## src/rtl/mem.sv

```systemverilog
// Single-port synchronous RAM: 2**ADDR words of WORD bits, registered read
// returning pre-edge contents, whole array and read register cleared by async reset.
module mem #(
  parameter int ADDR = 8,
  parameter int WORD = 8
) (
  input  logic            clk,
  input  logic [ADDR-1:0] addr,
  input  logic [WORD-1:0] data_in,
  input  logic            wr,
  output logic [WORD-1:0] data_out,
  input  logic            rst_n
);

  localparam int DEPTH = 1 << ADDR;

  logic [WORD-1:0] mem_q [DEPTH];
  logic [WORD-1:0] data_q;
  logic [WORD-1:0] data_d;
  logic            wr_en;

  // Read path samples the array before this edge's write lands (read-old-data).
  always_comb begin
    data_d = mem_q[addr];
    wr_en  = (wr == 1'b1);
  end

  always_ff @(posedge clk or negedge rst_n) begin
    if (!rst_n) begin
      data_q <= '0;
      for (int i = 0; i < DEPTH; i++) begin
        mem_q[i] <= '0;
      end
    end else begin
      data_q <= data_d;
      if (wr_en) begin
        mem_q[addr] <= data_in;
      end
    end
  end

  assign data_out = data_q;

endmodule

```

## config.mk

```make
export PLATFORM = ihp-sg13g2
export DESIGN_NAME = mem
export DESIGN_NICKNAME = d
export VERILOG_FILES = /design/src/rtl/mem.sv
export SDC_FILE = /design/constraint.sdc
export NUM_CORES = 2
export LEC_CHECK = 0
export ABC_AREA = 1
export BUFFER_PORTS_ARGS = -buffer_cell sg13g2_buf_2
export CORE_UTILIZATION = 30
export DETAILED_ROUTE_END_ITERATION = 16
export PLACE_DENSITY = 0.47
export SYNTH_ARGS = -nofsm -noshare
export SYNTH_HDL_FRONTEND = slang
export SYNTH_SLANG_ARGS = --single-unit
```

## constraint.sdc

```tcl
create_clock -name clk -period 1.3 [get_ports clk]
set_input_delay 0.065 -clock clk [delete_from_list [all_inputs] [get_ports clk]]
set_output_delay 0.065 -clock clk [all_outputs]
set_load 0.005 [all_outputs]
```

==> flow_metrics.py <==
metrics = {
    "floorplan": {
        "core.rowCount": 209,
        "dieWidth_um": 830.0,
        "die_area_sq_um": 688800,
        "initial_core_util_pct": 30.21,
        "core_area_sq_um": 627600,
        "pin_count": 27,
        "tap_cells": 0,
        "die_h_um": 830.0,
    },
    "timing": {
        "fmax_mhz": 720.4,
        "skew_ns": 0.01301,
        "drv_fanout": 4,
        "setup_violations": 340,
        "worst_slew_pin_slew_ns": 0.6846,
        "rsz0062_at_grt": "yes",
        "post-route-period-util_pct": 106.8,
        "timing.final.ws_setup_ns": -0.08816,
        "maxSlewViolCount": 0,
        "slew_headroom_pct": 72.70,
        "fin_crit_ns": 1.388,
        "hold_viol_final": 0,
    },
    "critical_path": {
        "worstPathCellList": "buf_4, buf_2, buf_1, nand3_1, nand2_1, nor2_1, nor2_1, nor2_1, a21oi_2, buf_8, nor2_2, nand3_1, buf_4, nor2_2, nand2_2",
        "path_class": "in2reg",
        "critPathMaxStageDelay_ns": 0.38,
        "crit_top_cell": "nor2_1",
        "cp_data_required_time_ns": 1.67,
        "crit_path_end_kind": "flop",
        "path_max_fanout": 8,
        "worst_ep_arrival_time_ns": 1.76,
        "start_kind": "input port",
        "critPathTopFamily": "buffers and inverters",
        "slowest_stage": "buf_1",
        "critPathBufInv": 5,
    },
    "pwr": {
        "p_leak_nw": 26710,
        "power.net_switching_mw": 27.55,
        "switching_share_pct": 17.14,
        "combPwrFrac_pct": 5.6,
        "vdd_drop_max_v": 0.02630,
        "pwr-share-seq_pct": 56.5,
        "power_density_nw_per_um2": 720.4,
        "p_clk_share_pct": 37.9,
        "total_power_mw": 160.7,
        "internal-power_mw": 133.2,
    },
    "drt": {
        "antenna_left": 0,
        "drt-wirelength-per-cell_um": 35.23,
        "drc": 0,
        "initialDrtViolationCount": 4045,
        "drtPass1Iterations": 5,
        "num_vias": 85270,
        "vias_per_cell": 6.116,
        "wirelength_um": 491100,
    },
    "run_status": {
        "status": "finished with violations",
        "violations": "max-fanout violations, negative setup slack",
    },
    "final_layout": {
        "syn2layout_area_growth_pct": 17.70,
        "final_util_pct": 35.55,
        "num-fill-cells": 40140,
        "multiInputGateArea_sq_um": 67110,
        "drive_gt1_share_pct": 19.52,
        "nets": 13930,
        "regArea_sq_um": 100700,
        "stdcell_count": 13940,
    },
    "synth": {
        "ys_types": 22,
        "syn_area_sq_um": 189600,
        "synth_top_area_cell": "dfrbpq_1",
        "synth_warnings": 1,
        "ys_seq_area_share_pct": 53.13,
        "synth_area_per_cell_sq_um": 16.10,
        "yosys.area.top_type_share_pct": 53.13,
        "synth.area.top_cells": "dfrbpq_1 (53%), nand2_1 (15%), o21ai_1 (12%)",
        "ys_ff_latch": 2056,
        "syn_nets": 11800,
        "synthCells": 11780,
    },
    "cts": {
        "clock_latency_ns": 0.49,
        "cts_tree": "done",
        "cts_buffer_depth": 4,
        "path_clk_slew_ns": 0.03,
        "cts_sinks": 2056,
        "cts_htree_levels": 6,
        "cts.root.buffer_cell": "buf_16",
        "cts_buffers": 327,
    },
    "global_routing": {
        "grt_max_degree": 17,
        "grt_first_pass_wirelength_um": 701400,
        "overflow": 0,
        "gr-usage-all-layers_pct": 8.877,
        "grt_pass1_vias": 88060,
        "grt_antenna_before_repair": 11,
    },
    "placed_design": {
        "place_congestion": 0.4492,
        "hpwl_um": 380400,
        "dp.cells": 13570,
        "portBuffers": 26,
        "place_ws_ns": -1.353,
    },
    "job": {
        "cap_violations": 0,
    },
    "min_path": {
        "hold_path.class": "in2reg",
    },
}
## power groups by stage
stage	combinational, mW	clock, mW	sequential (mW)
final	9.02	61.0	90.8
after floorplan	4.52	0	91.1
after global routing	9.96	63.5	90.9
after CTS	9.03	61.0	90.7
after global placement	8.87	0	91.4
after detailed placement	8.93	0	91.4
## worst reg2reg max path: cells and delay by family (launching register included)
family	cells	stage delay [ns]
buffers and inverters	2	0.13
flip-flops	1	0.18
AND/OR/NAND/NOR	10	0.78
AO/OA/AOI/OAI	1	0.08
## registers in the layout, indices dropped and copies added (netlist names)
register  flops
data_out      8
mem_q      2048
## stage by stage
stage / setup TNS [ns] / hold WS (ns) / instance area, sq um
global route: -0.3218 / 0.08681 / 223100
detailed placement: -1071.93 / 0.2789 / 205600
finish: -8.363 / 0.1913 / 223100
CTS: 0 / 0.06295 / 222400
global placement: -1055.33 / 0.2750 / 205600
floorplan: 0 / 0.1620 / 189600
## cell families after synthesis
logic type,count (synthesis),share of synthesized area [%]
buf+inv,1573,11.90
compound gates,2826,13.81
flops,2056,53.13
simple gates,5324,21.16
## metal layers
layer	vias up	track usage (%)	wire, um
Metal1	43770	-	-
Metal5	-	0	139
Metal4	26	0.1133	9842
Metal3	1126	15.90	239000
Metal2	40350	19.74	242200
## cells in the mapped netlist, drive strengths merged
cell	count
a22oi	208
nand3	82
a21oi	163
nor2	1169
o21ai	2455
buf	1121
nor2b	6
nand2	4064
nor3	3
dfrbpq	2056
inv	452
## cell type report
cell class,count,share of cell area (%)
Clock inverter,2,0.005692
Clock buffer,358,7.278
Inverter,452,1.143
Sequential cell,2056,45.15
Antenna cell,1,0.002439
Timing Repair Buffer,2923,16.35
Multi-Input combinational cell,8150,30.07
## path summary, 6_finish.rpt
check,start,to,slack (ns),cells after the start
max reg2reg,mem_q[1640],data_out[0],0.02,13
max in group asynchronous,rst_n,mem_q[445],0.14,8
min,wr,mem_q[1189],0.19,6
max,addr[0],data_out[0],-0.09,15
min reg2reg,mem_q[732],mem_q[732],0.28,2
min in group asynchronous,rst_n,mem_q[543],0.30,3
## what timing repair did
item / 4_1_cts / 5_1_grt
endpoints found under the setup margin: 243 / 179
endpoints found under the hold margin: 171 / 0
setup buffers: 5 / 3
hold buffers: 12 / 0
resized for setup: 84 / 173
pin swaps: 14 / 66
## layout by cell type, fill, tap and decap left out, types with 82 or more instances in the layout
cell type	instances
a21oi_1	108
a22oi_1	208
buf_1	1181
buf_16	424
buf_2	600
buf_4	642
buf_8	422
dfrbpq_1	2044
inv_1	433
nand2_1	3825
nand2_2	239
nand3_1	82
nor2_1	868
nor2_2	301
o21ai_1	2455
(Power assumes the default switching activity.)
